File: src/rtl/cpu_ctrl_fsm.sv
// Multi-cycle control sequencer: walks each instruction through fetch, decode, execute,
// memory and writeback, driving datapath enables and tracking halt/illegal/retire status.
module cpu_ctrl_fsm #(
    parameter int unsigned CNT_W   = 32,
    parameter int unsigned TIMEOUT = 255
) (
    input  logic             clk,
    input  logic             rst_n,
    input  logic [5:0]       opcode,
    input  logic             alu_zero,
    input  logic             mem_ready,
    output logic             mem_req,
    output logic             mem_we,
    output logic             mem_addr_sel,
    output logic             ir_we,
    output logic             pc_we,
    output logic [1:0]       pc_src,
    output logic             alu_src_imm,
    output logic             imm_zero_ext,
    output logic [2:0]       alu_op,
    output logic             reg_we,
    output logic             wb_sel,
    output logic             halted,
    output logic             illegal,
    output logic [CNT_W-1:0] retired,
    output logic [2:0]       state_o
);

    localparam int unsigned WaitW = $clog2(TIMEOUT + 1);
    localparam logic [WaitW-1:0] WaitLast = WaitW'(TIMEOUT - 1);

    localparam logic [5:0] OpRtype = 6'h00;
    localparam logic [5:0] OpAddi  = 6'h01;
    localparam logic [5:0] OpAndi  = 6'h02;
    localparam logic [5:0] OpOri   = 6'h03;
    localparam logic [5:0] OpLw    = 6'h04;
    localparam logic [5:0] OpSw    = 6'h05;
    localparam logic [5:0] OpBeq   = 6'h06;
    localparam logic [5:0] OpHalt  = 6'h3F;

    localparam logic [1:0] PcSeq    = 2'd0;
    localparam logic [1:0] PcBranch = 2'd1;
    localparam logic [1:0] PcHold   = 2'd2;

    typedef enum logic [2:0] {
        StFetch  = 3'd0,
        StDecode = 3'd1,
        StExec   = 3'd2,
        StMem    = 3'd3,
        StWb     = 3'd4,
        StHalt   = 3'd5,
        StError  = 3'd6
    } state_e;

    state_e           state_q, state_d;
    logic [WaitW-1:0] wait_q, wait_d;
    logic [5:0]       opcode_q, opcode_d;
    logic             halted_q, halted_d;
    logic             illegal_q, illegal_d;
    logic [CNT_W-1:0] retired_q, retired_d;

    // Operand controls decoded from the latched opcode
    logic       dec_src_imm;
    logic       dec_zero_ext;
    logic [2:0] dec_alu_op;

    always_comb begin
        dec_src_imm  = 1'b0;
        dec_zero_ext = 1'b0;
        dec_alu_op   = 3'd0;
        unique case (opcode_q)
            OpRtype: dec_alu_op = 3'd7;
            OpAddi:  dec_src_imm = 1'b1;
            OpAndi: begin
                dec_src_imm  = 1'b1;
                dec_zero_ext = 1'b1;
                dec_alu_op   = 3'd2;
            end
            OpOri: begin
                dec_src_imm  = 1'b1;
                dec_zero_ext = 1'b1;
                dec_alu_op   = 3'd3;
            end
            OpLw, OpSw: dec_src_imm = 1'b1;
            OpBeq:   dec_alu_op = 3'd1;
            default: ;
        endcase
    end

    always_comb begin
        state_d      = state_q;
        opcode_d     = opcode_q;
        halted_d     = halted_q;
        illegal_d    = illegal_q;
        retired_d    = retired_q;
        mem_req      = 1'b0;
        mem_we       = 1'b0;
        mem_addr_sel = 1'b0;
        ir_we        = 1'b0;
        pc_we        = 1'b0;
        pc_src       = PcHold;
        alu_src_imm  = 1'b0;
        imm_zero_ext = 1'b0;
        alu_op       = 3'd0;
        reg_we       = 1'b0;
        wb_sel       = 1'b0;

        case (state_q)
            StFetch: begin
                mem_req = 1'b1;
                if (mem_ready) begin
                    ir_we   = 1'b1;
                    pc_we   = 1'b1;
                    pc_src  = PcSeq;
                    state_d = StDecode;
                end else if (wait_q == WaitLast) begin
                    illegal_d = 1'b1;
                    state_d   = StError;
                end
            end
            StDecode: begin
                opcode_d = opcode;
                if (opcode <= OpBeq) begin
                    state_d = StExec;
                end else if (opcode == OpHalt) begin
                    halted_d = 1'b1;
                    state_d  = StHalt;
                end else begin
                    illegal_d = 1'b1;
                    state_d   = StError;
                end
            end
            StExec: begin
                alu_op       = dec_alu_op;
                alu_src_imm  = dec_src_imm;
                imm_zero_ext = dec_zero_ext;
                if (opcode_q == OpBeq) begin
                    if (alu_zero) begin
                        pc_we  = 1'b1;
                        pc_src = PcBranch;
                    end
                    retired_d = retired_q + 1'b1;
                    state_d   = StFetch;
                end else if (opcode_q == OpLw || opcode_q == OpSw) begin
                    state_d = StMem;
                end else begin
                    state_d = StWb;
                end
            end
            StMem: begin
                alu_src_imm  = dec_src_imm;
                imm_zero_ext = dec_zero_ext;
                mem_req      = 1'b1;
                mem_addr_sel = 1'b1;
                mem_we       = (opcode_q == OpSw);
                if (mem_ready) begin
                    if (opcode_q == OpSw) begin
                        retired_d = retired_q + 1'b1;
                        state_d   = StFetch;
                    end else begin
                        state_d = StWb;
                    end
                end else if (wait_q == WaitLast) begin
                    illegal_d = 1'b1;
                    state_d   = StError;
                end
            end
            StWb: begin
                alu_src_imm  = dec_src_imm;
                imm_zero_ext = dec_zero_ext;
                reg_we       = 1'b1;
                wb_sel       = (opcode_q == OpLw);
                retired_d    = retired_q + 1'b1;
                state_d      = StFetch;
            end
            StHalt, StError: ;
            default: begin
                illegal_d = 1'b1;
                state_d   = StError;
            end
        endcase

        // Bus wait counter restarts whenever the state changes
        if (state_d == state_q && (state_q == StFetch || state_q == StMem)) begin
            wait_d = wait_q + 1'b1;
        end else begin
            wait_d = '0;
        end

        // Suppress every write while reset is asserted so an aborted instruction leaves no trace
        if (!rst_n) begin
            mem_req      = 1'b0;
            mem_we       = 1'b0;
            mem_addr_sel = 1'b0;
            ir_we        = 1'b0;
            pc_we        = 1'b0;
            pc_src       = PcHold;
            alu_src_imm  = 1'b0;
            imm_zero_ext = 1'b0;
            alu_op       = 3'd0;
            reg_we       = 1'b0;
            wb_sel       = 1'b0;
        end
    end

    always_ff @(posedge clk) begin
        if (!rst_n) begin
            state_q   <= StFetch;
            wait_q    <= '0;
            opcode_q  <= 6'h00;
            halted_q  <= 1'b0;
            illegal_q <= 1'b0;
            retired_q <= '0;
        end else begin
            state_q   <= state_d;
            wait_q    <= wait_d;
            opcode_q  <= opcode_d;
            halted_q  <= halted_d;
            illegal_q <= illegal_d;
            retired_q <= retired_d;
        end
    end

    assign halted  = halted_q;
    assign illegal = illegal_q;
    assign retired = retired_q;
    assign state_o = state_q;

endmodule

File: config.mk
export PLATFORM = ihp-sg13g2
export DESIGN_NAME = cpu_ctrl_fsm
export DESIGN_NICKNAME = d
export VERILOG_FILES = /design/src/rtl/cpu_ctrl_fsm.sv
export SDC_FILE = /design/constraint.sdc
export NUM_CORES = 1
export LEC_CHECK = 0
export BUFFER_PORTS_ARGS = -buffer_cell sg13g2_buf_2
export CELL_PAD_IN_SITES_DETAIL_PLACEMENT = 0
export CELL_PAD_IN_SITES_GLOBAL_PLACEMENT = 2
export CORE_MARGIN = 35
export CORE_UTILIZATION = 35
export DETAILED_ROUTE_END_ITERATION = 6
export PLACE_DENSITY_LB_ADDON = 0.3
export SYNTH_ARGS = -nofsm -noshare
export SYNTH_HDL_FRONTEND = slang
export SYNTH_SLANG_ARGS = --single-unit
export TNS_END_PERCENT = 1
File: constraint.sdc
create_clock -name clk -period 3.4 [get_ports clk]
set_clock_uncertainty 0.15 [all_clocks]
set_input_delay 0.51 -clock clk [delete_from_list [all_inputs] [get_ports clk]]
set_output_delay 0.51 -clock clk [all_outputs]
set_load 0.01 [all_outputs]
Word level (Yosys, flattened, before mapping). Cells that the tools add are included.

Bits in registers: 51. Output and inout bits: 51. Word-level logic and storage cells: 98.

$add $sub $neg: 2. $lt $le $gt $ge: 1. Eq/ne operators: 22. Multiplexer cells: 49. Bitwise operators: 2. Reductions and logical operators: 16.

Operators by type and width (number): 32-bit 2-to-1 mux (3); 32-bit one-hot mux with 3 select lines (1); 32-bit by 1-bit adder with 32-bit output (second input constant) (1); 3-bit 2-to-1 mux (9); 1-bit 2-to-1 mux (26); 6-bit by 3-bit equality test with 1-bit output (second input constant) (3); 3-bit one-hot mux with 6 select lines (1); 6-bit by 2-bit equality test with 1-bit output (second input constant) (2); 2-bit inequality test (second input constant) (6); 3-bit one-hot mux with 4 select lines (1); 2-bit 2-to-1 mux (5); 3-bit equality test (second input constant) (3); 8-bit by 1-bit adder with 8-bit output (second input constant) (1); 8-bit equality test (second input constant) (1); 3-bit by 2-bit equality test with 1-bit output (second input constant) (2); 6-bit by 1-bit equality test with 1-bit output (second input constant) (1); 6-bit equality test (second input constant) (1); 6-bit by 3-bit less-or-equal comparator with 1-bit output (second input constant) (1); 6-bit zero test (1); 2-bit OR reduction (3); 5-bit AND reduction (1); 5-bit OR reduction (1); 2-bit one-hot mux with 2 select lines (1); 4-bit AND reduction (1); 14 further kinds (16).

Logic depth before layout (Yosys ltp). Gate-level depths: netlist of run 1.

Word-level depth: 8. Mapped depth: 8. Mapped depth without buffers: 5.

Worst setup path after synthesis of run 1. Ideal clock, no wire load.

Path type: input to output. Start: input rst_n. End: output pc_we. Arrival time: 1.080 ns. Data required time: 2.740 ns. Path slack: 1.660 ns. Stages on the path: 4. Buffers on the path: 0. Cell sequence: nand2b_1 nor4_1 nor2_1 inv_1.

Word-level cells in the longest chain between the ends: 1.

RTL lines: start, declared (line 8) `input logic rst_n,`; 1-bit 2-to-1 mux (line 191) `if (!rst_n) begin`; end, declared (line 16) `output logic pc_we,`.

Every way passes these cells.

Worst setup path in the final report of run 1.
Start: register opcode_q[3]. End: register retired_q[25] (netlist: retired[25]).

Word-level cells in the longest chain between the ends: 3.

RTL lines: start, declared (line 57) `logic [5:0] opcode_q, opcode_d;`; start signal, assigned (line 217) `opcode_q <= opcode_d;`; 6-bit by 3-bit equality test with 1-bit output (on tied branches) (line 157, 137); 2-bit inequality test (no source line); 4-bit AND reduction (no source line) *; end signal, assigned (line 220) `retired_q <= retired_d;`; end, declared (line 60) `logic [CNT_W-1:0] retired_q, retired_d;`.

Every way passes the cells marked *; elsewhere a longest branch is shown, timed or not. A chain may end at the register's enable or synchronous reset.

==> out/metrics.yaml, run 1 <==
yosys:
  seq_area_frac_synth_pct: 44.1
  synth_compound_gate_area_share_pct: 7.07
  yosys.area.top_type: "dfrbpq_1"
  netlist.area_leader.share_pct: 44.1
  synth_ff_type: "dfrbpq_1"
  avgSynthCellArea_sq_um: 15.4
  synth_cell_types: 31
  yosysWarnings: 1
  synth_xor_area_share_pct: 2.05
  synthCells: 369
  synthesis.area_sq_mm: 0.00567
  synth_comb_area_leader: "simple AND/OR/NAND/NOR gates"
  synth-simple-area-share_pct: 33.6
  ys_ff_latch: 51
  muxShareOfSynthArea_pct: 8.64
  synth_area_leaders: "dfrbpq_1, mux2_1, and2_1"
power_and_ir_drop:
  peakVddDrop_mv: 1.59
  power_density_mw_per_mm2: 175
  power.static_leakage_nw: 560
placement:
  dp_cells: 483
  placed_cell_area_sq_mm: 0.00659
  gp_congestion: 0.516
  port_buffers: 60
  dp_hpwl_microns: 9810
route:
  via_per_inst: 5.47
  drc: 0
  first_pass_iters: 4
  final_antenna_net_count: 0
  wl_per_cell_microns: 24.4
  wl_microns: 12100
  vias: 2719
  first_iter_violations: 86
clock_tree:
  cts_setup_buffers: 0
  clock_sinks: 51
  cts_made_buffers: 9
  cts_htree_levels: 3
  clockBufferDepth: 2
  hold_buffers: 0
  cts_tree: "built"
  clk_pin_slew_ns: 0.05
  clockRootBuffer: "buf_4"
  cts_resized: 0
  clock_latency_ns: 0.23
timing:
  max_slew_margin_pct: 81.1
  drv_fanout: 0
  max_freq_mhz: 506
  max_slew.worst_pin.slew_ns: 0.475
  fin_tns_setup_ns: 0
  rsz0062_at_grt: "no"
  period_share_pct: 58.1
  layout_min_cycle_time_ns: 1.98
  slew_violations: 0
  hold_viol_final: 0
  setup_viol: 0
setup_path:
  cp_slowest_cell: "o21ai_1"
  r2r_cells: 7
  end_kind: "flip-flop"
  cp_common_cell: "buf_1"
  worstPathArrival_ns: 1.95
  critPathMaxFanout: 8
  reg2reg_from: "opcode_q[3]"
  crit_family: "simple AND/OR/NAND/NOR gates"
  slowest_delay_ns: 0.35
  cp_num_buf_inv: 2
  critPathKind: "reg2reg"
  cp.required_ns: 3.37
  cp_cell_sequence: "nor3_2 -> nand3_1 -> o21ai_1 -> buf_1 -> buf_1 -> nand4_1 -> mux2_1"
  r2r_end: "retired[25]"
  critPathLaunchType: "flip-flop"
  r2r_slack_ns: 1.42
floorplan:
  num_rows: 32
  die_x_microns: 197
  tapCellCount: 0
  start_util_pct: 36.9
  io_pins: 61
  core_area_sq_mm: 0.0154
  die_h_microns: 197
  dieArea_sq_mm: 0.0389
global_routing:
  grt_first_pass_wirelength_microns: 18600
  grt_usage_pct: 4.18
  antenna_found_initial: 0
  first_global_vias: 2772
  grt_max_degree: 9
  overflow: 0
run:
  cap_violations: 0
hold_path:
  min_path_cells: 2
  worstHoldStart: "opcode_q[3]"
  hold_path_class: "reg2reg"
  min_to: "opcode_q[3]"
finish:
  layout.nets: 504
  finish.utilization_pct: 43.9
  drive_above_1_share_pct: 14.9
  antennaDiodeCount: 0
  finalInstanceArea_sq_mm: 0.00675
  finalNonFillerCells: 497
  synthToLayoutAreaGrowth_pct: 19.0
outcome:
  status: "finished clean"
-- worst max path at each step --
stage	depth (start not counted)	to	start	slack (ns)
floorplan	4	pc_we	rst_n	1.66
global placement	8	retired[25]	mem_ready	1.37
detailed placement	8	retired[25]	mem_ready	1.34
CTS	7	retired[25]	opcode_q[3]	1.41
global route	7	retired[25]	opcode_q[3]	1.23
finish	7	retired[25]	opcode_q[3]	1.42
-- cells by family (layout without fill, tap and decap cells) --
group | Yosys count | count (layout)
buf+inv | 36 | 114
simple gates | 206 | 206
mux | 27 | 27
flops | 51 | 51
other cells | 1 | 51
xor+xnor | 8 | 8
compound gates | 40 | 40
-- worst min-delay path, stage by stage (launching register included) --
cell and delay [ns]:
dfrbpq_1 0.20, nand2_1 0.04, a21oi_1 0.05
-- per-layer routing --
metal	track usage (%)	wire length (microns)	vias up
Metal1	-	-	1518
Metal2	10.1	6700	1183
Metal3	6.94	5350	18
Metal4	0	83	0
Metal5	0	0	-
-- state kept, by name, summed over array words and instances, names as in the netlist --
name      flops
halted        1
illegal       1
state_o       3
wait_q        8
retired      32
opcode_q      6
-- placed cells by master, fill, tap and decap left out, types with 18 or more instances in the layout --
cell,instances
inv_1,19
nor2_1,42
nand2_1,18
nand3_1,32
dfrbpq_1,51
buf_2,60
buf_1,26
nand4_1,19
mux2_1,27
a21oi_1,20
and2_1,47
tiehi,51
-- stage by stage --
| step | hold WS (ns) | setup slack, ns | total power, mW |
|---|---|---|---|
| after floorplan | 0.137 | 1.66 | 0.917 |
| after global placement | 0.153 | 1.37 | 0.954 |
| after detailed placement | 0.156 | 1.34 | 0.955 |
| after CTS | 0.171 | 1.41 | 1.19 |
| after global routing | 0.180 | 1.23 | 1.23 |
| final | 0.168 | 1.42 | 1.18 |
-- cell usage after synthesis (8+ instances only) --
| cell type | n |
|---|---|
| o21ai_1 | 8 |
| inv_1 | 14 |
| and2_1 | 47 |
| nand4_1 | 19 |
| nor2b_1 | 8 |
| nand3_1 | 32 |
| mux2_1 | 27 |
| nand2_1 | 18 |
| a21oi_1 | 20 |
| nor2_1 | 42 |
| buf_1 | 16 |
| dfrbpq_1 | 51 |
-- area by class of cell --
class                   count  area (sq um)
fillers                   972          8640
multi-input cells         281          2910
flip-flops and latches     51          2500
repair buffers             86           733
tie cells                  51           370
clock buffers               9           131
inverters                  14          76.2
clock inverters             5          27.2
-- report_power, final --
part           internal (mW)  switching (mW)
registers              0.824         0.00890
logic                 0.0380          0.0712
clock network          0.102           0.135
Power figures use the tool's default switching activity.
==> inputs of run 2 (changes only) <==
CORE_UTILIZATION = 33   (was 35)
clock period = 1.6 ns   (was 3.4 ns; I/O delays follow)
==> out/metrics.yaml, run 2 (synthesis gave the netlist of run 1 again) <==
outcome:
  status: "finished clean"
timing:
  slew_violations: 0  # unchanged
  drv_fanout: 0  # unchanged
  hold_ws_ns: 0.0285  # -0.140 ns
  setup_viol: 0  # unchanged
  layout_min_cycle_time_ns: 1.55
  max_slew.worst_pin.slew_ns: 0.265  # -0.209 ns
  hold_viol_final: 0  # unchanged
  fin_tns_setup_ns: 0  # unchanged
  max_slew_margin_pct: 89.4  # +8.4 points
  max_freq_mhz: 643
  period_share_pct: 97.2
  rsz0062_at_grt: "yes"
global_routing:
  first_global_vias: 2970  # +7.1%
  grt_first_pass_wirelength_microns: 20000  # +7.7%
  grt_max_degree: 9  # unchanged
  grt_usage_pct: 4.39  # +0.20 points
  overflow: 0  # unchanged
  antenna_found_initial: 0  # unchanged
finish:
  layout.nets: 533  # +5.8%
  seq_area_sq_mm: 0.00251  # +0.36%
  finalNonFillerCells: 526  # +5.8%
  largest_reg_flops: 32  # unchanged
  layout_common_cells: "buf_2, tiehi, and2_1"
  final_common_cell: "buf_2"
  fill_cells: 1051  # +8.1%
  multi_input_area_sq_mm: 0.00295  # +1.1%
  synthToLayoutAreaGrowth_pct: 24.4
  drive_above_1_share_pct: 18.6  # +3.7 points
  antennaDiodeCount: 0  # unchanged
route:
  wl_microns: 13000  # +7.5%
  drc: 0  # unchanged
  final_antenna_net_count: 0  # unchanged
  wl_metal3_microns: 5730  # +7.1%
  wl_metal2_microns: 7160  # +6.9%
  first_pass_iters: 4  # unchanged
  wl_per_cell_microns: 24.8  # +1.6%
  vias: 2921  # +7.4%
  first_iter_violations: 128  # +49%
  route.metal4.wl_microns: 150  # +81%
  via_per_inst: 5.55  # +1.5%
placement:
  port_buffers: 60  # unchanged
  dp_hpwl_microns: 10600  # +8.0%
  gp_congestion: 0.513  # -0.66%
  dp_cells: 510  # +5.6%
clock_tree:
  clk_pin_slew_ns: 0.05  # about the same
  clockRootBuffer: "buf_4"
  clock_latency_ns: 0.24  # about the same
  cts_htree_levels: 3  # unchanged
  cts_made_buffers: 9  # unchanged
  cts_tree: "built"
  clockBufferDepth: 2  # unchanged
  clock_sinks: 51  # unchanged
setup_path:
  critPathMaxFanout: 7  # -1
  worstPathArrival_ns: 1.16  # -0.79 ns
  cp.required_ns: 1.21  # -2.16 ns
  critPathKind: "reg2out"
  critPathLaunchType: "flip-flop"
  end_kind: "output pin"
floorplan:
  num_rows: 33  # +3.1%
  die_x_microns: 201  # +1.9%
  io_pins: 61  # unchanged
  dieArea_sq_mm: 0.0404  # +3.9%
  core_area_sq_mm: 0.0163  # +6.2%
  start_util_pct: 34.7  # -2.2 points
  tapCellCount: 0  # unchanged
  die_h_microns: 201  # +1.9%
run:
  cap_violations: 0  # unchanged
hold_path:
  hold_path_class: "in2reg"
power_and_ir_drop:
  power_density_mw_per_mm2: 362  # +110%
  peakVddDrop_mv: 6.16  # +290%
  power.static_leakage_nw: 601  # +7.3%
-- run 2: changes by cell type in the layout (fill, tap and decap cells not counted), sizes merged --
cell,change
buf,+29
-- run 2: final timing paths --
kind                     from           to  slack, ns  depth (start not counted)
setup reg to reg   retired[3]  retired[30]       0.11                          5
hold / removal      opcode[2]  opcode_q[2]       0.03                          3
setup / recovery  opcode_q[1]        pc_we       0.05                          7
hold reg to reg   opcode_q[5]  opcode_q[5]       0.16                          2
-- run 2: critical path: stages, from the launching register on --
cell and delay (ns):
dfrbpq_2 0.22, nor2b_2 0.14, buf_2 0.10, nand4_1 0.13
nor4_2 0.14, nor2_1 0.08, inv_1 0.04, buf_2 0.08
-- run 2: power by group --
part           switching, mW  total (mW)  internal (mW)
Combinational          0.163       0.268          0.105
Sequential            0.0186        1.77           1.75
Clock                  0.295       0.513          0.217
Total                  0.477        2.55           2.07
-- run 2: cell type report --
class | count | share of cell area (%)
clock buffer | 9 | 1.85
clock inverter | 5 | 0.386
inverter | 14 | 1.08
multi-input combinational | 281 | 41.8
sequential | 51 | 35.5
tie | 51 | 5.25
timing repair buffer | 115 | 14.1
-- run 2: what timing repair did --
action	4_1_cts	5_1_grt
endpoints found under the hold margin	0	0
endpoints found under the setup margin	7	25
setup buffers	1	1
resized for setup	5	14
hold buffers	0	0
pin swaps	2	4
-- run 2: per-layer routing --
layer,global-route usage [%],share of wire [%]
Metal5,0,0
Metal4,0,1.2
Metal3,6.93,44
Metal2,11.1,55
-- run 2: stage by stage --
step           power, mW  worst slack (ns)  utilization, %  instance area, sq um
2_1_floorplan       1.95             0.126               -                  6030
3_3_place_gp        2.05             0.109            41.7                  6810
3_5_place_dp        2.05            0.0796            41.7                  6810
4_1_cts             2.57           0.00293            42.9                  7010
5_1_grt             2.66           -0.0587            43.2                  7060
6_report            2.55            0.0455            43.2                  7060
==> inputs of run 3 (changes only) <==
CORE_UTILIZATION = 35   (was 33)
SKIP_CTS_REPAIR_TIMING = 1   (was not set)
clock period = 2 ns   (was 1.6 ns; I/O delays follow)
==> out/metrics.yaml, run 3 (synthesis gave the netlist of run 1 again) <==
outcome:
  status: "finished clean"
finish:
  final_common_cell: "buf_2"
  synthToLayoutAreaGrowth_pct: 20.1
  finish.utilization_pct: 44.3  # +1.1 points
  layout_common_cells: "buf_2, dfrbpq_1, tiehi"
  finalInstanceArea_sq_mm: 0.00681  # -3.5%
  layout.nets: 512  # -3.9%
  largest_reg_flops: 32  # unchanged
  drive_above_1_share_pct: 14.9  # -3.8 points
  antennaDiodeCount: 0  # unchanged
timing:
  max_slew_margin_pct: 87.9  # -1.5 points
  max_freq_mhz: 582
  rsz0062_at_grt: "no"
  max_slew.worst_pin.slew_ns: 0.303  # +0.0376 ns
  period_share_pct: 85.8
  drv_fanout: 0  # unchanged
  setup_viol: 0  # unchanged
  fin_tns_setup_ns: 0  # unchanged
  layout_min_cycle_time_ns: 1.72
  hold_viol_final: 0  # unchanged
  slew_violations: 0  # unchanged
route:
  vias: 2750  # -5.9%
  route.metal4.wl_microns: 68  # -55%
  via_per_inst: 5.45  # -1.9%
  first_iter_violations: 120  # -6.3%
  first_pass_iters: 4  # unchanged
  wl_per_cell_microns: 24.2  # -2.4%
  top_layer: "Metal5"
  wl_microns: 12200  # -6.3%
  final_antenna_net_count: 0  # unchanged
  drc: 0  # unchanged
  wl_metal3_microns: 5540  # -3.3%
  wl_metal2_microns: 6600  # -7.8%
placement:
  gp_congestion: 0.516  # +0.53%
  port_buffers: 60  # unchanged
  placed_cell_area_sq_mm: 0.00665  # -2.4%
  dp_hpwl_microns: 9810  # -7.4%
clock_tree:
  clockRootBuffer: "buf_4"
  clock_latency_ns: 0.24  # about the same
  cts_tree: "built"
  clk_pin_slew_ns: 0.06  # about the same
  clockBufferDepth: 2  # unchanged
  cts_htree_levels: 3  # unchanged
  clock_sinks: 51  # unchanged
  cts_made_buffers: 9  # unchanged
hold_path:
  min_path_cells: 3  # unchanged
  min_to: "opcode_q[2]"
  hold_path_class: "in2reg"
  worstHoldStart: "opcode[2]"
global_routing:
  antenna_found_initial: 0  # unchanged
  first_global_vias: 2869  # -3.4%
  grt_usage_pct: 4.22  # -0.16 points
  grt_first_pass_wirelength_microns: 18800  # -5.9%
  overflow: 0  # unchanged
  grt_max_degree: 9  # unchanged
setup_path:
  critPathMaxFanout: 7  # unchanged
  end_kind: "output pin"
  critPathKind: "reg2out"
  reg2reg_from: "retired[13]"
  cp.required_ns: 1.55  # +0.34 ns
  r2r_end: "retired[25]"
  r2r_cells: 5  # unchanged
  worstPathArrival_ns: 1.27  # +0.11 ns
  r2r_slack_ns: 0.30  # +0.19 ns
  critPathLaunchType: "flip-flop"
power_and_ir_drop:
  power.static_leakage_nw: 552  # -8.1%
  power_mw: 2.02  # -21%
  power_frac_seq_pct: 70.2  # +0.8 points
  power_density_mw_per_mm2: 296  # -18%
  internal-power_mw: 1.64  # -21%
  peakVddDrop_mv: 2.07  # -66%
  p_comb_share_pct: 9.5  # -1.0 points
  p_switching_mw: 0.374  # -21%
  switching_share_pct: 18.6  # -0.13 points
  p_clk_share_pct: 20.3  # +0.2 points
floorplan:
  num_rows: 32  # -3.0%
  start_util_pct: 36.9  # +2.2 points
  die_h_microns: 197  # -1.9%
  die_x_microns: 197  # -1.9%
  dieArea_sq_mm: 0.0389  # -3.7%
  core_area_sq_mm: 0.0154  # -5.9%
  io_pins: 61  # unchanged
  tapCellCount: 0  # unchanged
run:
  cap_violations: 0  # unchanged
run 3: layout make-up:
type | instances | area (sq um)
clock inverter | 5 | 27.2
fill | 1003 | 8580
inverter | 14 | 76.2
sequential | 51 | 2500
tie | 51 | 370
clock buffer | 9 | 131
multi-input combinational | 281 | 2910
timing repair buffer | 94 | 793
run 3: layer usage:
| metal | track usage (%) | up-vias |
|---|---|---|
| Metal3 | 7.02 | 16 |
| Metal2 | 10.2 | 1197 |
| Metal4 | 0 | 2 |
| Metal5 | 0 | - |
| Metal1 | - | 1535 |
run 3: per-stage QoR:
stage,hold slack (ns),instances,setup WS [ns]
2_1_floorplan,0.137,419,0.526
3_3_place_gp,0.149,491,0.335
3_5_place_dp,0.157,491,0.313
4_1_cts,0.0703,505,0.257
5_1_grt,0.0677,505,0.153
6_report,0.0902,505,0.283
run 3: worst max-delay path, stage by stage (launching register included):
cell and delay, ns:
dfrbpq_1 0.20, nor3_2 0.12, buf_1 0.17, nand4_1 0.15, nor4_1 0.18, nor2_1 0.10
inv_1 0.04, buf_2 0.08
run 3: worst max-delay path by stage:
stage                     start           to  depth (start not counted)
finish              opcode_q[3]        pc_we                          7
floorplan           retired[13]  retired[25]                          6
CTS                 opcode_q[3]        pc_we                          7
global route        opcode_q[1]        pc_we                          6
detailed placement  retired[13]  retired[25]                          5
global placement    retired[13]  retired[25]                          5
run 3: power groups by stage:
| stage | Sequential (mW) | Clock (mW) | Combinational (mW) |
|---|---|---|---|
| 6_report | 1.42 | 0.410 | 0.191 |
| 5_1_grt | 1.42 | 0.471 | 0.218 |
| 4_1_cts | 1.41 | 0.433 | 0.193 |
| 3_5_place_dp | 1.44 | 0 | 0.192 |
| 3_3_place_gp | 1.44 | 0 | 0.192 |
| 2_1_floorplan | 1.43 | 0 | 0.127 |
